This run uses the ASAP7 PDK with modified .lib files. The gates' delay, capacitance and power values were changed, so the results differ from those of the original ASAP7. The other PDK files (.lef, .gds, wire RC) are unchanged.

$ cat src/rtl/alu_pkg.sv
// Shared definitions for the ALU datapath: op codes, widths and the result FIFO entry.
package alu_pkg;

    localparam int ALU_W     = 16;
    localparam int REG_IDX_W = 3;

    localparam logic [2:0] OP_AND = 3'd0;
    localparam logic [2:0] OP_OR  = 3'd1;
    localparam logic [2:0] OP_NOR = 3'd2;
    localparam logic [2:0] OP_ADD = 3'd3;
    localparam logic [2:0] OP_SUB = 3'd4;
    localparam logic [2:0] OP_SLT = 3'd5;

    typedef struct packed {
        logic [ALU_W-1:0]     r;
        logic                 zero;
        logic [REG_IDX_W-1:0] dest;
    } fifo_entry_t;

    // Only signed add/subtract can raise an overflow trap.
    function automatic logic is_arith(input logic [2:0] op);
        return (op == OP_ADD) || (op == OP_SUB);
    endfunction

endpackage

$ cat src/rtl/alu_result_stage_fifo.sv
// Small power-of-two FIFO with wrap-bit pointers and a registered ready flag.
module result_fifo #(
    parameter int DEPTH = 2,
    parameter int EW    = 20
) (
    input  logic          clk,
    input  logic          rst_n,
    input  logic          push,
    input  logic          pop,
    input  logic [EW-1:0] wdata,
    output logic [EW-1:0] rdata,
    output logic          empty,
    output logic          ready
);

    localparam int AW = $clog2(DEPTH);
    localparam int PW = AW + 1;

    logic [EW-1:0] mem [DEPTH];
    logic [PW-1:0] wptr;
    logic [PW-1:0] rptr;
    logic [PW-1:0] wptr_nxt;
    logic [PW-1:0] rptr_nxt;
    logic          full;
    logic          full_nxt;
    logic          push_ok;
    logic          pop_ok;

    assign empty    = (wptr == rptr);
    assign full     = (wptr[PW-1] != rptr[PW-1]) && (wptr[AW-1:0] == rptr[AW-1:0]);
    assign push_ok  = push && !full;
    assign pop_ok   = pop && !empty;
    assign wptr_nxt = wptr + {{(PW-1){1'b0}}, push_ok};
    assign rptr_nxt = rptr + {{(PW-1){1'b0}}, pop_ok};
    assign full_nxt = (wptr_nxt[PW-1] != rptr_nxt[PW-1]) &&
                      (wptr_nxt[AW-1:0] == rptr_nxt[AW-1:0]);

    // The head reads as zero whenever nothing is queued.
    assign rdata = empty ? '0 : mem[rptr[AW-1:0]];

    always_ff @(posedge clk or negedge rst_n) begin
        if (!rst_n) begin
            wptr  <= '0;
            rptr  <= '0;
            ready <= 1'b0;
        end else begin
            wptr  <= wptr_nxt;
            rptr  <= rptr_nxt;
            ready <= !full_nxt;
        end
    end

    always_ff @(posedge clk) begin
        if (push_ok) begin
            mem[wptr[AW-1:0]] <= wdata;
        end
    end

endmodule

$ cat src/rtl/alu_result_stage.sv
// ALU result buffer with valid/ready writeback and overflow trapping.
// Trapping is enabled by defining ALU_OVFL_TRAP_EN; otherwise every entry is queued.
module alu_result_stage
    import alu_pkg::*;
#(
    parameter int WIDTH = ALU_W,
    parameter int DEPTH = 2,
    parameter int CNT_W = 8
) (
    input  logic                 clk,
    input  logic                 rst_n,
    input  logic                 in_valid,
    output logic                 in_ready,
    input  logic [WIDTH-1:0]     in_r,
    input  logic                 in_zero,
    input  logic                 in_ovfl,
    input  logic [2:0]           in_op,
    input  logic [REG_IDX_W-1:0] in_dest,
    output logic                 out_valid,
    input  logic                 out_ready,
    output logic [WIDTH-1:0]     out_r,
    output logic                 out_zero,
    output logic [REG_IDX_W-1:0] out_dest,
    output logic                 trap_pulse,
    output logic                 trap_sticky,
    output logic [WIDTH-1:0]     trap_r,
    output logic [REG_IDX_W-1:0] trap_dest,
    output logic [CNT_W-1:0]     trap_cnt,
    input  logic                 trap_clr
);

    localparam int EW = WIDTH + 1 + REG_IDX_W;

    logic             accept;
    logic             pop;
    logic             push;
    logic             trap;
    logic             fifo_empty;
    logic [WIDTH-1:0] r_masked;
    logic [EW-1:0]    wdata;
    logic [EW-1:0]    rdata;

    assign accept = in_valid && in_ready;
    assign pop    = out_valid && out_ready;
    assign push   = accept && !trap;

    // SLT only produces a boolean, so everything above bit 0 is cleared.
    assign r_masked = (in_op == OP_SLT) ? {{(WIDTH-1){1'b0}}, in_r[0]} : in_r;
    assign wdata    = {r_masked, in_zero, in_dest};

    result_fifo #(
        .DEPTH (DEPTH),
        .EW    (EW)
    ) u_fifo (
        .clk   (clk),
        .rst_n (rst_n),
        .push  (push),
        .pop   (pop),
        .wdata (wdata),
        .rdata (rdata),
        .empty (fifo_empty),
        .ready (in_ready)
    );

    assign out_valid                    = !fifo_empty;
    assign {out_r, out_zero, out_dest}  = rdata;

`ifdef ALU_OVFL_TRAP_EN
    assign trap = accept && in_ovfl && is_arith(in_op);

    // A trap in the same cycle as trap_clr keeps the sticky bit set.
    always_ff @(posedge clk or negedge rst_n) begin
        if (!rst_n) begin
            trap_pulse  <= 1'b0;
            trap_sticky <= 1'b0;
            trap_r      <= '0;
            trap_dest   <= '0;
            trap_cnt    <= '0;
        end else begin
            trap_pulse <= trap;
            if (trap) begin
                trap_sticky <= 1'b1;
                trap_r      <= in_r;
                trap_dest   <= in_dest;
                if (trap_cnt != {CNT_W{1'b1}}) begin
                    trap_cnt <= trap_cnt + CNT_W'(1);
                end
            end else if (trap_clr) begin
                trap_sticky <= 1'b0;
            end
        end
    end
`else
    logic unused_trap_inputs;

    assign trap               = 1'b0;
    assign trap_pulse         = 1'b0;
    assign trap_sticky        = 1'b0;
    assign trap_r             = '0;
    assign trap_dest          = '0;
    assign trap_cnt           = '0;
    assign unused_trap_inputs = &{1'b0, in_ovfl, trap_clr};
`endif

endmodule

$ cat config.mk
export PLATFORM = asap7
export DESIGN_NAME = alu_result_stage
export DESIGN_NICKNAME = d
export VERILOG_FILES = /design/src/rtl/alu_pkg.sv /design/src/rtl/alu_result_stage_fifo.sv /design/src/rtl/alu_result_stage.sv
export SDC_FILE = /design/constraint.sdc
export NUM_CORES = 1
export LEC_CHECK = 0
export BUFFER_PORTS_ARGS = -buffer_cell BUFx2_ASAP7_75t_R
export CAP_MARGIN = 0
export CORE_UTILIZATION = 40
export CORNER = TC
export DETAILED_ROUTE_END_ITERATION = 16
export GPL_TIMING_DRIVEN = 0
export PLACE_DENSITY = 0.75
export SLEW_MARGIN = 10
export SYNTH_ARGS = -nofsm -noshare
export SYNTH_HDL_FRONTEND = slang
export SYNTH_HIERARCHICAL = 1
export SYNTH_MINIMUM_KEEP_SIZE = 0
export SYNTH_SLANG_ARGS = --single-unit
export TC_NLDM_LIB_FILES = /design/modified/asap7sc7p5t_AO_RVT_TT_nldm_211120.lib /design/modified/asap7sc7p5t_INVBUF_RVT_TT_nldm_220122.lib /design/modified/asap7sc7p5t_OA_RVT_TT_nldm_211120.lib /design/modified/asap7sc7p5t_SIMPLE_RVT_TT_nldm_211120.lib /design/modified/asap7sc7p5t_SEQ_RVT_TT_nldm_220123.lib
export TNS_END_PERCENT = 5
$ cat constraint.sdc
# times in ps, capacitances in fF
create_clock -name clk -period 371 [get_ports clk]
set_clock_uncertainty 15 [all_clocks]
set_input_delay 37.1 -clock clk [delete_from_list [all_inputs] [get_ports clk]]
set_output_delay 37.1 -clock clk [all_outputs]
set_load 2 [all_outputs]
$ cat asap7_excerpts/config.mk
# Excerpt of asap7/config.mk
# The design's config.mk overrides what is set with ?=.
export DONT_USE_CELLS          = *x1p*_ASAP7* *xp*_ASAP7*
export DONT_USE_CELLS          += SDF* ICG*
export MIN_ROUTING_LAYER       ?= M2
export MIN_CLK_ROUTING_LAYER   ?= M4
export MAX_ROUTING_LAYER       ?= M7
$ cat asap7_excerpts/tech.lef
# Excerpt of asap7/lef/asap7_tech_1x_201209.lef
LAYER M1
  TYPE ROUTING ;
  DIRECTION VERTICAL ;
  PITCH 0.036 ;
  WIDTH 0.018 ;
END M1
LAYER M2
  TYPE ROUTING ;
  DIRECTION HORIZONTAL ;
  WIDTH 0.018 ;
  PITCH 0.045 0.036 ;
END M2
LAYER M3
  TYPE ROUTING ;
  DIRECTION VERTICAL ;
  PITCH 0.036 ;
  WIDTH 0.018 ;
END M3
LAYER M4
  TYPE ROUTING ;
  DIRECTION HORIZONTAL ;
  PITCH 0.048 ;
  WIDTH 0.024 ;
END M4
LAYER M5
  TYPE ROUTING ;
  DIRECTION VERTICAL ;
  PITCH 0.048 ;
  WIDTH 0.024 ;
END M5
LAYER M6
  TYPE ROUTING ;
  DIRECTION HORIZONTAL ;
  PITCH 0.064 ;
  WIDTH 0.032 ;
END M6
LAYER M7
  TYPE ROUTING ;
  DIRECTION VERTICAL ;
  PITCH 0.064 ;
  WIDTH 0.032 ;
  TYPE ROUTING ;
  DIRECTION VERTICAL ;
END M7
# Excerpt of asap7/lef/asap7sc7p5t_28_R_1x_220121a.lef
SITE asap7sc7p5t
  CLASS CORE ;
  SIZE 0.054 BY 0.270 ;
END asap7sc7p5t
$ cat asap7_excerpts/setRC.tcl
# Excerpt of asap7/setRC.tcl
# kohm/um and fF/um, for estimates until the routed wires are extracted.
set_layer_rc -layer M2 -resistance 4.62311E-02 -capacitance 1.84542E-01
set_layer_rc -layer M3 -resistance 3.63251E-02 -capacitance 1.53955E-01
set_layer_rc -layer M4 -resistance 2.03083E-02 -capacitance 1.89434E-01
set_layer_rc -layer M5 -resistance 1.93005E-02 -capacitance 1.71593E-01
set_layer_rc -layer M6 -resistance 1.18619E-02 -capacitance 1.76146E-01
set_layer_rc -layer M7 -resistance 1.25311E-02 -capacitance 1.47030E-01
set_wire_rc -signal -resistance 3.23151E-02 -capacitance 1.73323E-01
set_wire_rc -clock -resistance 5.13971E-02 -capacitance 1.44549E-01
$ cat asap7_excerpts/modified/cells.lib
/* modified .lib: these are not the original PDK's values */
/* An excerpt, not the whole library; the values are the modified ones that the flow read. Cells:
   for some kinds of gate, the type with the most total area after synthesis of run 1. Some cells of
   the worst setup path after synthesis of run 1 are included. Some of that path's arcs have their
   delay table, with only the index points near the path's slews and loads. Of an arc's conditions,
   only those that set its delay on the path are kept. Further tables are examples, with their first
   few index points only. All files have the units and conditions of the first. Everything else is
   left out. */
/* /design/modified/asap7sc7p5t_AO_RVT_TT_nldm_211120.lib (modified) */
library (asap7sc7p5t_AO_RVT_TT_nldm_211120) {
  delay_model : table_lookup;
  capacitive_load_unit (1,ff);
  leakage_power_unit : "1pW";
  time_unit : "1ps";
  voltage_unit : "1V";
  nom_voltage : 0.7;
  lu_table_template (delay_template_7x7_x1) {
    variable_1 : input_net_transition;
    variable_2 : total_output_net_capacitance;
  }
  cell (AO21x1_ASAP7_75t_R) {
    area : 0.08748;
    leakage_power () {
      value : 156.52;
    }
    pin (Y) {
      direction : output;
      function : "(A1 * A2) + (B)";
    }
    pin (A1) {
      direction : input;
      capacitance : 0.67835;
    }
    pin (A2) {
      direction : input;
      capacitance : 0.695424;
    }
    pin (B) {
      direction : input;
      capacitance : 0.696299;
    }
  }
  cell (AO32x1_ASAP7_75t_R) {
    area : 0.11664;
    pin (Y) {
      direction : output;
      function : "(A1 * A2 * A3) + (B1 * B2)";
      timing () {
        related_pin : "B2";
        timing_sense : positive_unate;
        timing_type : combinational;
        when : "(A1 * A2 * !A3 * B1)";
        cell_fall (delay_template_7x7_x1) {
          index_1 ("5, 10");
          index_2 ("0.72, 1.44");
          values ( \
            "22.9131, 25.691", \
            "24.0925, 26.8443" \
          );
        }
      }
    }
    pin (A1) {
      direction : input;
      capacitance : 0.612927;
    }
    pin (A2) {
      direction : input;
      capacitance : 0.508584;
    }
    pin (A3) {
      direction : input;
      capacitance : 0.567699;
    }
    pin (B1) {
      direction : input;
      capacitance : 0.540522;
    }
    pin (B2) {
      direction : input;
      capacitance : 0.489382;
    }
  }
}
/* /design/modified/asap7sc7p5t_INVBUF_RVT_TT_nldm_220122.lib (modified) */
library (asap7sc7p5t_INVBUF_RVT_TT_nldm_211120) {
  lu_table_template (delay_template_7x7_x1) {
    variable_1 : input_net_transition;
    variable_2 : total_output_net_capacitance;
  }
  cell (BUFx2_ASAP7_75t_R) {
    area : 0.0729;
    leakage_power () {
      value : 129.605;
    }
    pin (Y) {
      direction : output;
      function : "A";
      timing () {
        related_pin : "A";
        timing_sense : positive_unate;
        timing_type : combinational;
        cell_rise (delay_template_7x7_x1) {
          index_1 ("5, 10, 20, 40, 80");
          index_2 ("2.88, 5.76, 11.52");
          values ( \
            "19.8799, 25.7453, 36.9744", \
            "21.5566, 27.5295, 38.6917", \
            "24.7495, 30.589, 41.7487", \
            "30.1088, 36.0092, 47.2166", \
            "37.3334, 43.2766, 54.5442" \
          );
        }
      }
    }
    pin (A) {
      direction : input;
      capacitance : 0.416738;
    }
  }
  cell (INVx1_ASAP7_75t_R) {
    area : 0.04374;
    leakage_power () {
      value : 46.5545;
    }
    pin (Y) {
      direction : output;
      function : "!A";
    }
    pin (A) {
      direction : input;
      capacitance : 0.545537;
    }
  }
  cell (INVx2_ASAP7_75t_R) {
    area : 0.05832;
    pin (Y) {
      direction : output;
      function : "!A";
      timing () {
        related_pin : "A";
        timing_sense : negative_unate;
        timing_type : combinational;
        cell_rise (delay_template_7x7_x1) {
          index_1 ("10, 20, 40");
          index_2 ("1.44, 2.88, 5.76");
          values ( \
            "9.85243, 13.313, 20.1596", \
            "13.1741, 17.6348, 24.7288", \
            "17.694, 23.8994, 33.0953" \
          );
        }
      }
    }
    pin (A) {
      direction : input;
      capacitance : 1.04967;
    }
  }
}
/* /design/modified/asap7sc7p5t_OA_RVT_TT_nldm_211120.lib (modified) */
library (asap7sc7p5t_OA_RVT_TT_nldm_211120) {
  lu_table_template (delay_template_7x7_x1) {
    variable_1 : input_net_transition;
    variable_2 : total_output_net_capacitance;
  }
  power_lut_template (power_template_7x7_x1) {
    variable_1 : input_transition_time;
    variable_2 : total_output_net_capacitance;
  }
  cell (OA21x2_ASAP7_75t_R) {
    area : 0.10206;
    leakage_power () {
      value : 186.713;
    }
    pin (Y) {
      direction : output;
      function : "(A1 * B) + (A2 * B)";
      timing () {
        related_pin : "A1";
        timing_sense : positive_unate;
        timing_type : combinational;
        cell_rise (delay_template_7x7_x1) {
          index_1 ("5, 10, 20");
          index_2 ("1.44, 2.88");
          values ( \
            "14.3037, 16.8046", \
            "15.3351, 17.8343", \
            "17.5799, 20.0412" \
          );
        }
      }
      internal_power () {
        related_pin : "B";
        when : "(!A1 * A2)";
        rise_power (power_template_7x7_x1) {
          index_1 ("5, 10, 20");
          index_2 ("1.44, 2.88");
          values ( \
            "0.204242, 0.214112", \
            "0.199888, 0.20946", \
            "0.194967, 0.199399" \
          );
        }
      }
    }
    pin (A1) {
      direction : input;
      capacitance : 0.660074;
    }
    pin (A2) {
      direction : input;
      capacitance : 0.69602;
    }
    pin (B) {
      direction : input;
      capacitance : 0.681458;
    }
  }
}
/* /design/modified/asap7sc7p5t_SIMPLE_RVT_TT_nldm_211120.lib (modified) */
library (asap7sc7p5t_SIMPLE_RVT_TT_nldm_211120) {
  lu_table_template (delay_template_7x7_x1) {
    variable_1 : input_net_transition;
    variable_2 : total_output_net_capacitance;
  }
  power_lut_template (power_template_7x7_x1) {
    variable_1 : input_transition_time;
    variable_2 : total_output_net_capacitance;
  }
  cell (AND2x2_ASAP7_75t_R) {
    area : 0.08748;
    leakage_power () {
      value : 220.185;
    }
    pin (Y) {
      direction : output;
      function : "(A * B)";
      timing () {
        related_pin : "B";
        timing_sense : positive_unate;
        timing_type : combinational;
        cell_fall (delay_template_7x7_x1) {
          index_1 ("10, 20, 40");
          index_2 ("1.44, 2.88");
          values ( \
            "25.4584, 29.2857", \
            "29.9782, 33.7806", \
            "37.9241, 41.8585" \
          );
        }
      }
    }
    pin (A) {
      direction : input;
      capacitance : 0.507492;
    }
    pin (B) {
      direction : input;
      capacitance : 0.552638;
    }
  }
  cell (NAND2x1_ASAP7_75t_R) {
    area : 0.08748;
    leakage_power () {
      value : 81.1996;
    }
    pin (Y) {
      direction : output;
      function : "(!A) + (!B)";
      timing () {
        related_pin : "B";
        timing_sense : negative_unate;
        timing_type : combinational;
        cell_rise (delay_template_7x7_x1) {
          index_1 ("5, 10, 20");
          index_2 ("0.72, 1.44, 2.88");
          values ( \
            "8.08224, 11.0233, 16.6503", \
            "9.75552, 12.6419, 18.2806", \
            "12.7761, 16.1087, 21.7454" \
          );
        }
      }
      internal_power () {
        related_pin : "B";
        rise_power (power_template_7x7_x1) {
          index_1 ("5, 10");
          index_2 ("0.72, 1.44, 2.88");
          values ( \
            "0.317988, 0.330637, 0.340882", \
            "0.305478, 0.315388, 0.326852" \
          );
        }
      }
    }
    pin (A) {
      direction : input;
      capacitance : 0.861459;
    }
    pin (B) {
      direction : input;
      capacitance : 0.861588;
    }
  }
  cell (NOR2x1_ASAP7_75t_R) {
    area : 0.08748;
    leakage_power () {
      value : 77.139;
    }
    pin (Y) {
      direction : output;
      function : "(!A * !B)";
      timing () {
        related_pin : "A";
        timing_sense : negative_unate;
        timing_type : combinational;
        cell_rise (delay_template_7x7_x1) {
          index_1 ("5, 10");
          index_2 ("0.72, 1.44, 2.88");
          values ( \
            "8.07165, 10.5117, 15.3186", \
            "9.37932, 11.8386, 16.6705" \
          );
        }
      }
    }
    pin (A) {
      direction : input;
      capacitance : 1.06144;
    }
    pin (B) {
      direction : input;
      capacitance : 1.07821;
    }
  }
  cell (OR3x1_ASAP7_75t_R) {
    area : 0.08748;
    leakage_power () {
      value : 93.8472;
    }
    pin (Y) {
      direction : output;
      function : "(A) + (B) + (C)";
    }
    pin (A) {
      direction : input;
      capacitance : 0.65066;
    }
    pin (B) {
      direction : input;
      capacitance : 0.608368;
    }
    pin (C) {
      direction : input;
      capacitance : 0.608683;
    }
  }
  cell (OR4x1_ASAP7_75t_R) {
    area : 0.10206;
    pin (Y) {
      direction : output;
      function : "(A) + (B) + (C) + (D)";
      timing () {
        related_pin : "D";
        timing_sense : positive_unate;
        timing_type : combinational;
        cell_fall (delay_template_7x7_x1) {
          index_1 ("10, 20, 40");
          index_2 ("0.72, 1.44");
          values ( \
            "34.6698, 38.4034", \
            "36.3851, 40.1379", \
            "39.5243, 43.2661" \
          );
        }
      }
    }
    pin (A) {
      direction : input;
      capacitance : 0.655793;
    }
    pin (B) {
      direction : input;
      capacitance : 0.60704;
    }
    pin (C) {
      direction : input;
      capacitance : 0.602555;
    }
    pin (D) {
      direction : input;
      capacitance : 0.623955;
    }
  }
  cell (TIEHIx1_ASAP7_75t_R) {
    area : 0.04374;
    leakage_power () {
      value : 0.964516;
    }
    pin (H) {
      direction : output;
      function : "1";
    }
  }
  cell (XNOR2x1_ASAP7_75t_R) {
    area : 0.17496;
    leakage_power () {
      value : 283.465;
    }
    pin (Y) {
      direction : output;
      function : "(A * B) + (!A * !B)";
    }
    pin (A) {
      direction : input;
      capacitance : 1.47397;
    }
    pin (B) {
      direction : input;
      capacitance : 1.47086;
    }
  }
  cell (XNOR2x2_ASAP7_75t_R) {
    area : 0.16038;
    pin (Y) {
      direction : output;
      function : "(A * B) + (!A * !B)";
      timing () {
        related_pin : "B";
        timing_sense : negative_unate;
        timing_type : combinational;
        when : "!A";
        cell_fall (delay_template_7x7_x1) {
          index_1 ("20, 40");
          index_2 ("1.44, 2.88");
          values ( \
            "31.7377, 34.7629", \
            "34.9943, 38.0155" \
          );
        }
      }
    }
    pin (A) {
      direction : input;
      capacitance : 0.943475;
    }
    pin (B) {
      direction : input;
      capacitance : 0.912138;
    }
  }
}
/* /design/modified/asap7sc7p5t_SEQ_RVT_TT_nldm_220123.lib (modified) */
library (asap7sc7p5t_SEQ_RVT_TT_nldm_220123) {
  lu_table_template (delay_template_7x7) {
    variable_1 : input_net_transition;
    variable_2 : total_output_net_capacitance;
  }
  power_lut_template (passive_power_template_7x1) {
    variable_1 : input_transition_time;
  }
  cell (DFFASRHQNx1_ASAP7_75t_R) {
    area : 0.37908;
    pin (QN) {
      direction : output;
      function : "IQN";
      timing () {
        related_pin : "CLK";
        timing_sense : non_unate;
        timing_type : rising_edge;
        cell_rise (delay_template_7x7) {
          index_1 ("5, 10, 20");
          index_2 ("0.72, 1.44");
          values ( \
            "35.3873, 38.9661", \
            "36.5774, 40.155", \
            "38.8926, 42.4821" \
          );
        }
      }
    }
    pin (CLK) {
      direction : input;
      capacitance : 0.388835;
    }
    pin (D) {
      direction : input;
      capacitance : 0.47181;
    }
    pin (RESETN) {
      direction : input;
      capacitance : 0.621424;
    }
    pin (SETN) {
      direction : input;
      capacitance : 0.906738;
    }
    ff (IQN,IQNN) {
      clear : "!SETN";
      clocked_on : "CLK";
      next_state : "!D";
      preset : "!RESETN";
    }
  }
  cell (DFFHQNx1_ASAP7_75t_R) {
    area : 0.2916;
    leakage_power () {
      value : 344.606;
    }
    pin (QN) {
      direction : output;
      function : "IQN";
    }
    pin (CLK) {
      direction : input;
      capacitance : 0.398778;
      internal_power () {
        when : "(!D * !QN)";
        fall_power (passive_power_template_7x1) {
          index_1 ("5, 10");
          values ( \
            "0.70582, 0.701598" \
          );
        }
      }
    }
    pin (D) {
      direction : input;
      capacitance : 0.46941;
    }
    ff (IQN,IQNN) {
      clocked_on : "CLK";
      next_state : "!D";
    }
  }
}
# results with the modified .lib
## Use of the excerpt's cells after synthesis of run 1

Cells by type:

| cell | number | total area (sq um) |
|---|---|---|
| DFFHQNx1 | 40 | 11.664 |
| NAND2x1 | 45 | 3.937 |
| OA21x2 | 37 | 3.776 |
| BUFx2 | 41 | 2.989 |
| AO21x1 | 23 | 2.012 |
| DFFASRHQNx1 | 5 | 1.895 |
| NOR2x1 | 20 | 1.750 |
| INVx1 | 26 | 1.137 |
| OR3x1 | 7 | 0.612 |
| AND2x2 | 6 | 0.525 |
| XNOR2x1 | 1 | 0.175 |
| XNOR2x2 | 1 | 0.160 |
| AO32x1 | 1 | 0.117 |
| OR4x1 | 1 | 0.102 |
| INVx2 | 1 | 0.058 |
| TIEHIx1 | 1 | 0.044 |
| types not in the excerpt (12) | 39 | 4.884 |
| total | 295 | 35.838 |

## Cell delays on the worst setup path before layout of run 1

No wires, ideal clock.

- Path kind: register to register
- Launch clock arrival: 0.0 ps

Arc by arc:

| cell | pins | edges | input transition (ps) | fanout | load (fF) | cell delay (ps) |
|---|---|---|---|---|---|---|
| DFFASRHQNx1 | CLK->QN | rise->rise | 0.0 | 2 | 0.96 | 35.4 |
| BUFx2 | A->Y | rise->rise | 14.9 | 10 | 5.97 | 29.4 |
| XNOR2x2 | B->Y | rise->fall | 29.0 | 1 | 0.86 | 32.0 |
| NAND2x1 | B->Y | fall->rise | 8.3 | 3 | 1.30 | 11.6 |
| BUFx2 | A->Y | rise->rise | 21.1 | 10 | 4.76 | 28.9 |
| INVx1 | A->Y | rise->fall | 24.0 | 1 | 1.05 | 14.7 |
| INVx2 | A->Y | fall->rise | 15.6 | 2 | 2.51 | 14.7 |
| AND2x2 | A->Y | rise->rise | 17.5 | 1 | 0.42 | 24.6 |
| BUFx2 | A->Y | rise->rise | 9.3 | 5 | 4.03 | 23.7 |
| INVx1 | A->Y | rise->fall | 20.9 | 2 | 1.18 | 14.7 |
| OR4x1 | D->Y | fall->fall | 15.7 | 1 | 0.55 | 34.8 |
| AND2x2 | B->Y | fall->fall | 12.1 | 1 | 0.48 | 23.9 |
| AO32x1 | B2->Y | fall->fall | 8.5 | 1 | 0.47 | 22.8 |

- Arrival: 311.1 ps
- Data required time: 350.3 ps
- Setup slack: 39.1 ps

# results with the modified .lib
==> impl_results.md, run 1 <==
- Status: completed
- DRC errors left: 0
- Placed insts: 442
- Boundary Pins: 80
- Util after Layout: 52.5%
- Mapped Cells: 295
- FF+latch count, synth: 45
- DR WL/cell: 1.52 um
- Final Max Tran Viols: 0
- CTS HTree Levels: 2
- Port Buffers: 47
- First-pass GRT wire length: 1150 um
- Vias in the first global route: 2,546
- Reg-to-reg slack, setup: 19 ps
- Setup TNS: 0 ps
- ANT nets after route: 0
- Synthesis-to-finish area growth: 26.4%
- Detailed Place HPWL: 525 um
- Final Hold Fails: 0
- Grt ovf: 0
- CTS clk-pin slew, worst paths: 42 ps
- Setup Buffers After CTS: 0
- Clock Sinks: 45
- Bufs on Longest Clock Path: 2
- Largest net degree at the start of global routing: 16
- Initial core utilization: 41.5%
- Final-stage net count: 437
- HP Class: in -> reg
- CTS tree: done
- # setup viols final: 0
- Total chip power: 1.20 mW
- GR Layer Usage M3: 13.2%
- Min-Delay Path Depth: 3
- Busiest grt layer: M2
- Max_slew headroom: 80.1%
- Die height: 11.5 um
- Site Rows: 34
- Iter 0 DRT Violations: 74
- # diodes: 0
- Die ar.: 131 sq um
- Worst-Skew Late Latency: 51 ps
- Setup crit end kind: flip-flop
- GRT Total Usage: 6.76%
- Non-filler cells, final: 477
- Placer Congestion: 0.502
- Period utilization: 95.0%
- MaxCap Viol Count: 0
- Worst Path Arrival: 390 ps
- Layout cell share with drive strength beyond 1: 49.4%
- Clk root buf: BUFx2
- M4 Use GR: 2.31%
- Startpoint Class: flip-flop
- Post-synthesis sequential area ratio: 37.8%
- Worst path required time: 409 ps
- WS Path Type: reg -> reg
- Placement Cell Area: 42.6 sq um
- Critical path fanouts, max: 10
- Worst R2R Path Depth: 12
- Area leader, netlist: DFFHQNx1
- WL final: 723 um
- Die Wd: 11.5 um
- 1st-pass router iterations: 2
- P per Cell Area: 26,500 mW/mm^2
- Mapped cell area: 35.8 sq um
- Leading cell type in the layout, fill and taps excluded: BUFx2
- Placeable Area: 86.3 sq um
- Via density per instance: 5.49
- Pleak: 42.9 nW
- Routed vias: 2,619
- Worst Tran Pin Value: 63.6 ps
- Ys Warns: 33
- CTS Buf Count: 5
- Fmax: 2840 MHz
- RSZ-0062 raised after global routing: false
- Grt M2 use: 14.8%
- Syn avg cell area: 0.121 sq um
- Cell area after layout: 45.3 sq um
- Worst vdd ir: 7.18 mV
- Crit path time final: 352 ps
- Most frequent cells in the layout: BUFx2 (120), NAND2x1 (45), DFFHQNx1 (40), OA21x2 (37), TIELOx1 (29)
- Synth area leaders: DFFHQNx1 (33%), NAND2x1 (11%), OA21x2 (11%)
- Synth unique cells: 28
- Share of the synthesized area in the top cell type: 32.5%
==> final cells by class <==
class	count	area, sq um
Fill cell	481	40.9
Multi-Input combinational cell	169	16.3
Sequential cell	45	13.6
Timing Repair Buffer	74	5.39
Buffer	51	4.59
Tap cell	68	1.98
Tie cell	34	1.49
Inverter	28	1.27
Clock buffer	6	0.481
Clock inverter	2	0.219
==> registers in the layout, indices dropped and copies added (netlist names) <==
signal	flops
u_fifo/mem	40
u_fifo/ready	1
u_fifo/rptr	2
u_fifo/wptr	2
==> path summary, 6_finish.rpt <==
check / to / from
max in group asynchronous: u_fifo/rptr[1]$_DFF_PN0_ / rst_n
hold reg to reg: u_fifo/mem[0][4]$_DFFE_PP_ / u_fifo/mem[0][4]$_DFFE_PP_
min in group asynchronous: u_fifo/wptr[0]$_DFF_PN0_ / rst_n
setup reg to reg: u_fifo/ready$_DFF_PN0_ / u_fifo/rptr[0]$_DFF_PN0_
setup / recovery: u_fifo/ready$_DFF_PN0_ / u_fifo/rptr[0]$_DFF_PN0_
hold / removal: u_fifo/mem[1][1]$_DFFE_PP_ / in_dest[1]
==> what timing repair did <==
action | CTS | global route
resized for setup | 0 | 0
hold buffers | 23 | 4
hold endpoints to repair | 44 | 10
==> layer usage <==
| layer | vias up | share of wire, % | routed length (um) |
|---|---|---|---|
| M1 | 1111 | - | - |
| M2 | 1329 | 40 | 287 |
| M3 | 146 | 46 | 335 |
| M4 | 33 | 9.5 | 69 |
| M5 | 0 | 4.1 | 30 |
| M6 | 0 | 0 | 0 |
| M7 | - | 0 | 0 |
==> power by group <==
part / total [mW] / switching (mW) / internal [mW]
registers: 0.384 / 0.0474 / 0.337
logic: 0.738 / 0.287 / 0.450
clock network: 0.0811 / 0.0452 / 0.0359
total: 1.20 / 0.380 / 0.823
==> Yosys cell counts <==
master,count
NAND2x1,45
OA211x2,21
BUFx2,41
AND2x2,6
NAND2x2,1
BUFx4f,1
DFFASRHQNx1,5
OR4x1,1
INVx3,1
OR3x1,7
OA21x2,37
XNOR2x1,1
OAI21x1,1
INVx1,26
AND3x1,2
XOR2x2,1
TIEHIx1,1
NOR2x1,20
INVx2,1
TIELOx1,1
BUFx3,3
BUFx12f,3
DFFHQNx1,40
AO32x1,1
AO21x1,23
AOI21x1,1
XNOR2x2,1
BUFx6f,3
==> stage by stage <==
| step | hold slack (ps) | worst slack [ps] |
|---|---|---|
| global route | 0.178 | 3.62 |
| CTS | 0.415 | 15.2 |
| global placement | 24.5 | 20.9 |
| floorplan | 7.50 | 39.1 |
| detailed placement | 24.6 | 18.1 |
| finish | 3.34 | 18.6 |
==> cell families (layout without fill, tap and decap cells) <==
family | after synthesis | count (layout) | synth area share, %
AOI/OAI and AO/OA | 84 | 84 | 24.0
xor gates and xnor gates | 3 | 3 | 1.38
buffers and inverters | 79 | 161 | 16.4
DFF | 45 | 45 | 37.8
other | 2 | 34 | 0.244
and+or+nand+nor | 82 | 82 | 20.2
==> worst max-delay path, cell delays in order (launching register included) <==
cell and delay (ps):
DFFASRHQNx1 44, BUFx2 32, XNOR2x2 34, NAND2x1 14
BUFx2 34, INVx1 19, INVx2 12, AND2x2 23
BUFx2 25, INVx1 16, OR4x1 35, AND2x2 24
AO32x1 24
(Power assumes the default switching activity.)
==> run 2, diff against run 1 <==
--- a/config.mk
+++ b/config.mk
@@ -7,11 +7,11 @@
 export LEC_CHECK = 0
 export BUFFER_PORTS_ARGS = -buffer_cell BUFx2_ASAP7_75t_R
 export CAP_MARGIN = 0
-export CORE_UTILIZATION = 40
+export CORE_UTILIZATION = 53
 export CORNER = TC
 export DETAILED_ROUTE_END_ITERATION = 16
 export GPL_TIMING_DRIVEN = 0
-export PLACE_DENSITY = 0.75
+export PLACE_DENSITY = 0.91
 export SLEW_MARGIN = 10
 export SYNTH_ARGS = -nofsm -noshare
 export SYNTH_HDL_FRONTEND = slang
# results with the modified .lib
==> run 2 against run 1 <==
Net effect: sequential cell count unchanged; clock power decreased by 12%; largest power group unchanged; via count grew 2.1%; utilization increased by 15 points; global-route usage up 2.0 points; first-iteration DRC count is 26% lower; non-clock buffer count decreased by 4; die area is 20% lower; count of clock-buffer cells in the layout down 1; final cell count shrank 2.5%; sequential power is essentially flat.
==> impl_results.md, run 2 (synthesis results as in run 1) <==
- Vias in the first global route: 2,629 (+3.3%)
- Detailed Place HPWL: 519 um (-1.0%)
- P per Cell Area: 26,700 mW/mm^2 (+0.56%)
- Final Max Tran Viols: 0 (unchanged)
- ANT nets after route: 0 (unchanged)
- Period utilization: 95.9% (+0.86 points)
- CTS tree: done
- Non-filler cells, final: 465 (-2.5%)
- Fill cells: 364 (-24%)
- Worst vdd ir: 6.79 mV (-5.5%)
- Largest net degree at the start of global routing: 16 (unchanged)
- Boundary Pins: 80 (unchanged)
- First-pass GRT wire length: 1130 um (-1.9%)
- Bufs on Longest Clock Path: 2 (unchanged)
- Layout cell share with drive strength beyond 1: 48.9% (-0.50 points)
- Hold buffers post-CTS: 23 (unchanged)
- HP Class: in -> reg
- Crit path time final: 356 ps (+3.20 ps)
- Worst Tran Pin Value: 64.1 ps (+0.538 ps)
- Synthesis-to-finish area growth: 24.8%
- Setup crit end kind: flip-flop
- Total chip power: 1.19 mW (-0.77%)
- Site Rows: 30 (-12%)
- Final Hold Fails: 0 (unchanged)
- Clk root buf: BUFx2
- DRC errors left: 0 (unchanged)
- Worst-Skew Late Latency: 50 ps (about the same)
- Pre-CTS setup slack: 18.4 ps (+0.372 ps)
- WS Path Type: reg -> reg
- Number of buffers and inverters on the critical path: 6 (unchanged)
- Worst path cell trace: BUFx2 > XNOR2x2 > NAND2x1 > BUFx2 > INVx1 > INVx2 > AND2x2 > BUFx2 > INVx1 > OR4x1 > AND2x2 > AO32x1
- Die Wd: 10.2 um (-11%)
- Final-stage net count: 433 (-0.92%)
- Critical path fanouts, max: 10 (unchanged)
- Die height: 10.2 um (-11%)
- 1st-pass router iterations: 4 (+2)
- Setup Buffers After CTS: 0 (unchanged)
- Leading cell type in the layout, fill and taps excluded: BUFx2
- Resize count post-CTS: 0 (unchanged)
- # diodes: 0 (unchanged)
- Max_slew headroom: 80.0% (-0.17 points)
- Grt ovf: 0 (unchanged)
- Port Buffers: 47 (unchanged)
- CP max stage cell: DFFASRHQNx1
- Most common cell on crit path: BUFx2
- Via density per instance: 5.75 (+4.7%)
- Max reg flops: 40 (unchanged)
- Multi-input gate area: 16.3 sq um (unchanged)
- Die ar.: 105 sq um (-20%)
- Worst Path Arrival: 392 ps (+2 ps)
- Placed insts: 434 (-1.8%)
- Initial core utilization: 54.3% (+13 points)
- Crit path largest cell delay: 45 ps (about the same)
- GRT Total Usage: 8.72% (+2.0 points)
- MaxCap Viol Count: 0 (unchanged)
- WL final: 715 um (-1.1%)
- CTS Buf Count: 5 (unchanged)
- CTS clk-pin slew, worst paths: 38 ps (-4 ps)
- PnR worst setup slack: 15.4 ps (-3.20 ps)
- Sequential cell area: 13.6 sq um (unchanged)
- Fmax: 2810 MHz (-0.90%)
- Placer Congestion: 0.523 (+4.2%)
- Final hold slack: 3.58 ps (+0.233 ps)
- Most frequent cells in the layout: BUFx2 (116), NAND2x1 (45), DFFHQNx1 (40), OA21x2 (37), TIELOx1 (29)
- Placeable Area: 66.0 sq um (-23%)
- Iter 0 DRT Violations: 55 (-26%)
- Status: completed
- Setup TNS: 0 ps (unchanged)
- # setup viols final: 0 (unchanged)
- RSZ-0062 raised after global routing: false
- Reg-to-reg slack, setup: 15 ps (-3 ps)
- Startpoint Class: flip-flop
- CP delay by family, top: buffers and inverters
- DR WL/cell: 1.54 um (+1.4%)
- Routed vias: 2,673 (+2.1%)
- Worst path required time: 408 ps (about the same)
- Pleak: 42.5 nW (-0.85%)
- CTS HTree Levels: 2 (unchanged)
- Clock Sinks: 45 (unchanged)
[run 2: cell types whose count changed in the layout (fill, tap and decap cells not counted)]
| cell | change |
|---|---|
| INVx6 | -1 |
| INVx2 | +1 |
| BUFx4f | -1 |
| BUFx2 | -4 |
| INVx5 | +1 |
[run 2: layer usage]
metal	share of wire (%)	up-vias	GRT usage [%]	routed length, um
M1	-	1103	-	-
M4	12	45	3.45	88
M5	6.3	0	3.38	45
M6	0	0	0	0
M3	48	186	18.3	342
M7	0	-	0	0
M2	33	1339	17.4	239
[run 2: path summary, 6_finish.rpt]
| path | start | end | cells past startpoint |
|---|---|---|---|
| min in group asynchronous | rst_n | u_fifo/rptr[0]$_DFF_PN0_ | 4 |
| max in group asynchronous | rst_n | u_fifo/rptr[1]$_DFF_PN0_ | 4 |
| hold / removal | in_dest[0] | u_fifo/mem[0][0]$_DFFE_PP_ | 3 |
| setup reg to reg | u_fifo/rptr[0]$_DFF_PN0_ | u_fifo/ready$_DFF_PN0_ | 12 |
| hold reg to reg | u_fifo/mem[0][1]$_DFFE_PP_ | u_fifo/mem[0][1]$_DFFE_PP_ | 2 |
| setup / recovery | u_fifo/rptr[0]$_DFF_PN0_ | u_fifo/ready$_DFF_PN0_ | 12 |
[run 2: worst register-to-register path, stage by stage (launching register included)]
cell	delay [ps]
DFFASRHQNx1	45
BUFx2	32
XNOR2x2	35
NAND2x1	13
BUFx2	34
INVx1	19
INVx2	12
AND2x2	24
BUFx2	26
INVx1	17
OR4x1	36
AND2x2	25
AO32x1	25
[run 2: through the flow]
step	cell area (sq um)	utilization, %
after CTS	44.7	67.7
after floorplan	37.2	-
final	44.7	67.7
after global placement	42.4	64.2
after detailed placement	42.4	64.2
after global routing	44.7	67.7
[run 2: area by class of cell]
class	instances	area share, %
plain buffers	51	10.3
repair buffers	70	11.4
multi-input cells	169	36.5
tie cells	34	3.33
flip-flops and latches	45	30.3
inverters	28	2.84
clock buffers	5	0.815
clock inverters	3	0.587
well taps	60	3.91
[run 2: power breakdown]
group,internal [mW],total [mW],leakage [nW],switching (mW)
clock network,0.0283,0.0717,0.603,0.0434
registers,0.337,0.384,15.1,0.0471
logic,0.450,0.738,26.8,0.288
==> run 3, diff against run 2 <==
--- a/config.mk
+++ b/config.mk
@@ -7,6 +7,7 @@
 export LEC_CHECK = 0
 export BUFFER_PORTS_ARGS = -buffer_cell BUFx2_ASAP7_75t_R
 export CAP_MARGIN = 0
+export CORE_ASPECT_RATIO = 1.4
 export CORE_UTILIZATION = 53
 export CORNER = TC
 export DETAILED_ROUTE_END_ITERATION = 16
# results with the modified .lib
==> run 3 against run 2 <==
Net effect: clock power down 10%; total power down 0.81%; non-clock buffer count unchanged; largest power group unchanged; sequential share of layout area is 0.11 points lower; critical endpoint unchanged; final cell count up 1.9%; via count shrank 2.4%; sequential power about the same; utilization up 1.0 points; global-route usage fell by 0.47 points.
==> impl_results.md, run 3 (synthesis results as in run 1) <==
- Status: completed
- FF-to-FF Start: u_fifo/rptr[0]$_DFF_PN0_
- Placeable Area: 65.3 sq um (-1.1%)
- Period utilization: 95.5% (-0.36 points)
- Util after Layout: 68.7% (+1.0 points)
- Setup crit end kind: flip-flop
- Reg-to-reg slack, setup: 17 ps (about the same)
- Max reg flops: 40 (unchanged)
- Final-stage net count: 433 (unchanged)
- Detailed Place HPWL: 523 um (+0.69%)
- Via density per instance: 5.51 (-4.2%)
- Non-filler cells, final: 474 (+1.9%)
- First-pass GRT wire length: 1100 um (-2.5%)
- Clk root buf: BUFx2
- Endpoint, Worst Hold: u_fifo/mem[0][6]$_DFFE_PP_
- Routed vias: 2,610 (-2.4%)
- Site Rows: 35 (+17%)
- Min-Delay Path Depth: 3 (unchanged)
- Crit path time final: 354 ps (-1.33 ps)
- FF-to-FF End: u_fifo/ready$_DFF_PN0_
- Largest net degree at the start of global routing: 14 (-2)
- Layout cell share with drive strength beyond 1: 48.8% (-0.13 points)
- Crit path launch: u_fifo/rptr[0]$_DFF_PN0_
- Vias in the first global route: 2,546 (-3.2%)
- P per Cell Area: 26,400 mW/mm^2 (-1.2%)
- Worst Path Arrival: 389 ps (-3 ps)
- Total chip power: 1.18 mW (-0.81%)
- MaxCap Viol Count: 0 (unchanged)
- CTS HTree Levels: 2 (unchanged)
- Worst Tran Pin Value: 62.6 ps (-1.53 ps)
- # setup viols final: 0 (unchanged)
- Setup TNS: 0 ps (unchanged)
- GRT Total Usage: 8.25% (-0.47 points)
- Synthesis-to-finish area growth: 25.2%
- CTS clk-pin slew, worst paths: 34 ps (-4 ps)
- Most frequent cells in the layout: BUFx2 (116), NAND2x1 (45), DFFHQNx1 (40), OA21x2 (37), TIELOx1 (29)
- Worst R2R Path Depth: 12 (unchanged)
- RSZ-0062 raised after global routing: false
- Leading cell type in the layout, fill and taps excluded: BUFx2
- CTS tree: done
- Startpoint Class: flip-flop
- 1st-pass router iterations: 3 (-1)
- Min-delay src: in_op[1]
- Bufs on Longest Clock Path: 2 (unchanged)
- Placed insts: 444 (+2.3%)
- Fmax: 2820 MHz (+0.37%)
- Setup Buffers After CTS: 0 (unchanged)
- Clock Sinks: 45 (unchanged)
- HP Class: in -> reg
- Placer Congestion: 0.504 (-3.6%)
- Grt ovf: 0 (unchanged)
- Die height: 11.7 um (+15%)
- WS Path Type: reg -> reg
- DR WL/cell: 1.45 um (-5.5%)
- CTS Buf Count: 5 (unchanged)
- Worst-Skew Late Latency: 49 ps (about the same)
- Die Wd: 8.95 um (-12%)
- Iter 0 DRT Violations: 31 (-44%)
- Port Buffers: 47 (unchanged)
- WL final: 689 um (-3.6%)
- DRC errors left: 0 (unchanged)
- ANT nets after route: 0 (unchanged)
- Final hold slack: 5.69 ps (+2.11 ps)
- Worst vdd ir: 4.81 mV (-29%)
- Die ar.: 105 sq um (+0.43%)
- # diodes: 0 (unchanged)
- Critical path fanouts, max: 10 (unchanged)
- Pleak: 42.3 nW (-0.38%)
- Boundary Pins: 80 (unchanged)
- Final Max Tran Viols: 0 (unchanged)
- Final Hold Fails: 0 (unchanged)
- Worst path required time: 406 ps (-2 ps)
- Max_slew headroom: 80.4% (+0.48 points)
- Initial core utilization: 54.9% (+0.61 points)
## run 3: cell count changes in the layout (fill, tap and decap cells not counted), sizes merged
cell	delta
INV	-1
## run 3: metrics by stage
step | area [sq um] | setup WS, ps
2_1_floorplan | 37.2 | 39.1
3_3_place_gp | 42.7 | 20.6
3_5_place_dp | 42.7 | 16.1
4_1_cts | 44.7 | 15.8
5_1_grt | 44.9 | 4.28
6_report | 44.9 | 16.7
## run 3: worst max-delay path, stage by stage, from the launching register on
cell and delay, ps:
DFFASRHQNx1 43, BUFx2 31, XNOR2x2 33, NAND2x1 15
BUFx2 36, INVx1 18, INVx2 12, AND2x2 23
BUFx2 25, INVx1 17, OR4x1 36, AND2x2 24
AO32x1 25
## run 3: layer usage
layer | vias up | GRT usage, % | wire length (um)
M7 | - | 0 | 0
M6 | 0 | 0 | 0
M5 | 0 | 3.60 | 45
M4 | 45 | 2.65 | 62
M3 | 150 | 18.6 | 358
M2 | 1312 | 15.1 | 223
M1 | 1103 | - | -
## run 3: where the power goes
part	leakage [nW]	internal [mW]	total (mW)	switching (mW)
clock	0.440	0.0256	0.0644	0.0388
sequential	15.1	0.337	0.385	0.0480
combinational	26.8	0.449	0.734	0.285
## run 3: worst max path at each step
stage,slack (ps),depth (start not counted),end
floorplan,39,12,u_fifo/ready$_DFF_PN0_
global route,4,12,u_fifo/ready$_DFF_PN0_
global placement,21,12,u_fifo/ready$_DFF_PN0_
detailed placement,16,12,u_fifo/ready$_DFF_PN0_
finish,17,12,u_fifo/ready$_DFF_PN0_
CTS,16,12,u_fifo/ready$_DFF_PN0_
## run 3: cell type report
cell class,instances,area [sq um]
tap,70,2.04
clock buffer,5,0.365
buffer,51,4.59
fill,345,20.4
clock inverter,2,0.131
tie,34,1.49
inverter,28,1.27
sequential,45,13.6
multi-input combinational,169,16.3
timing repair buffer,70,5.10
## run 3: what timing repair did
item	4_1_cts	5_1_grt
hold buffers	20	3
gates resized for setup	0	0
endpoints found under the hold margin	33	5
endpoints found under the setup margin	0	0
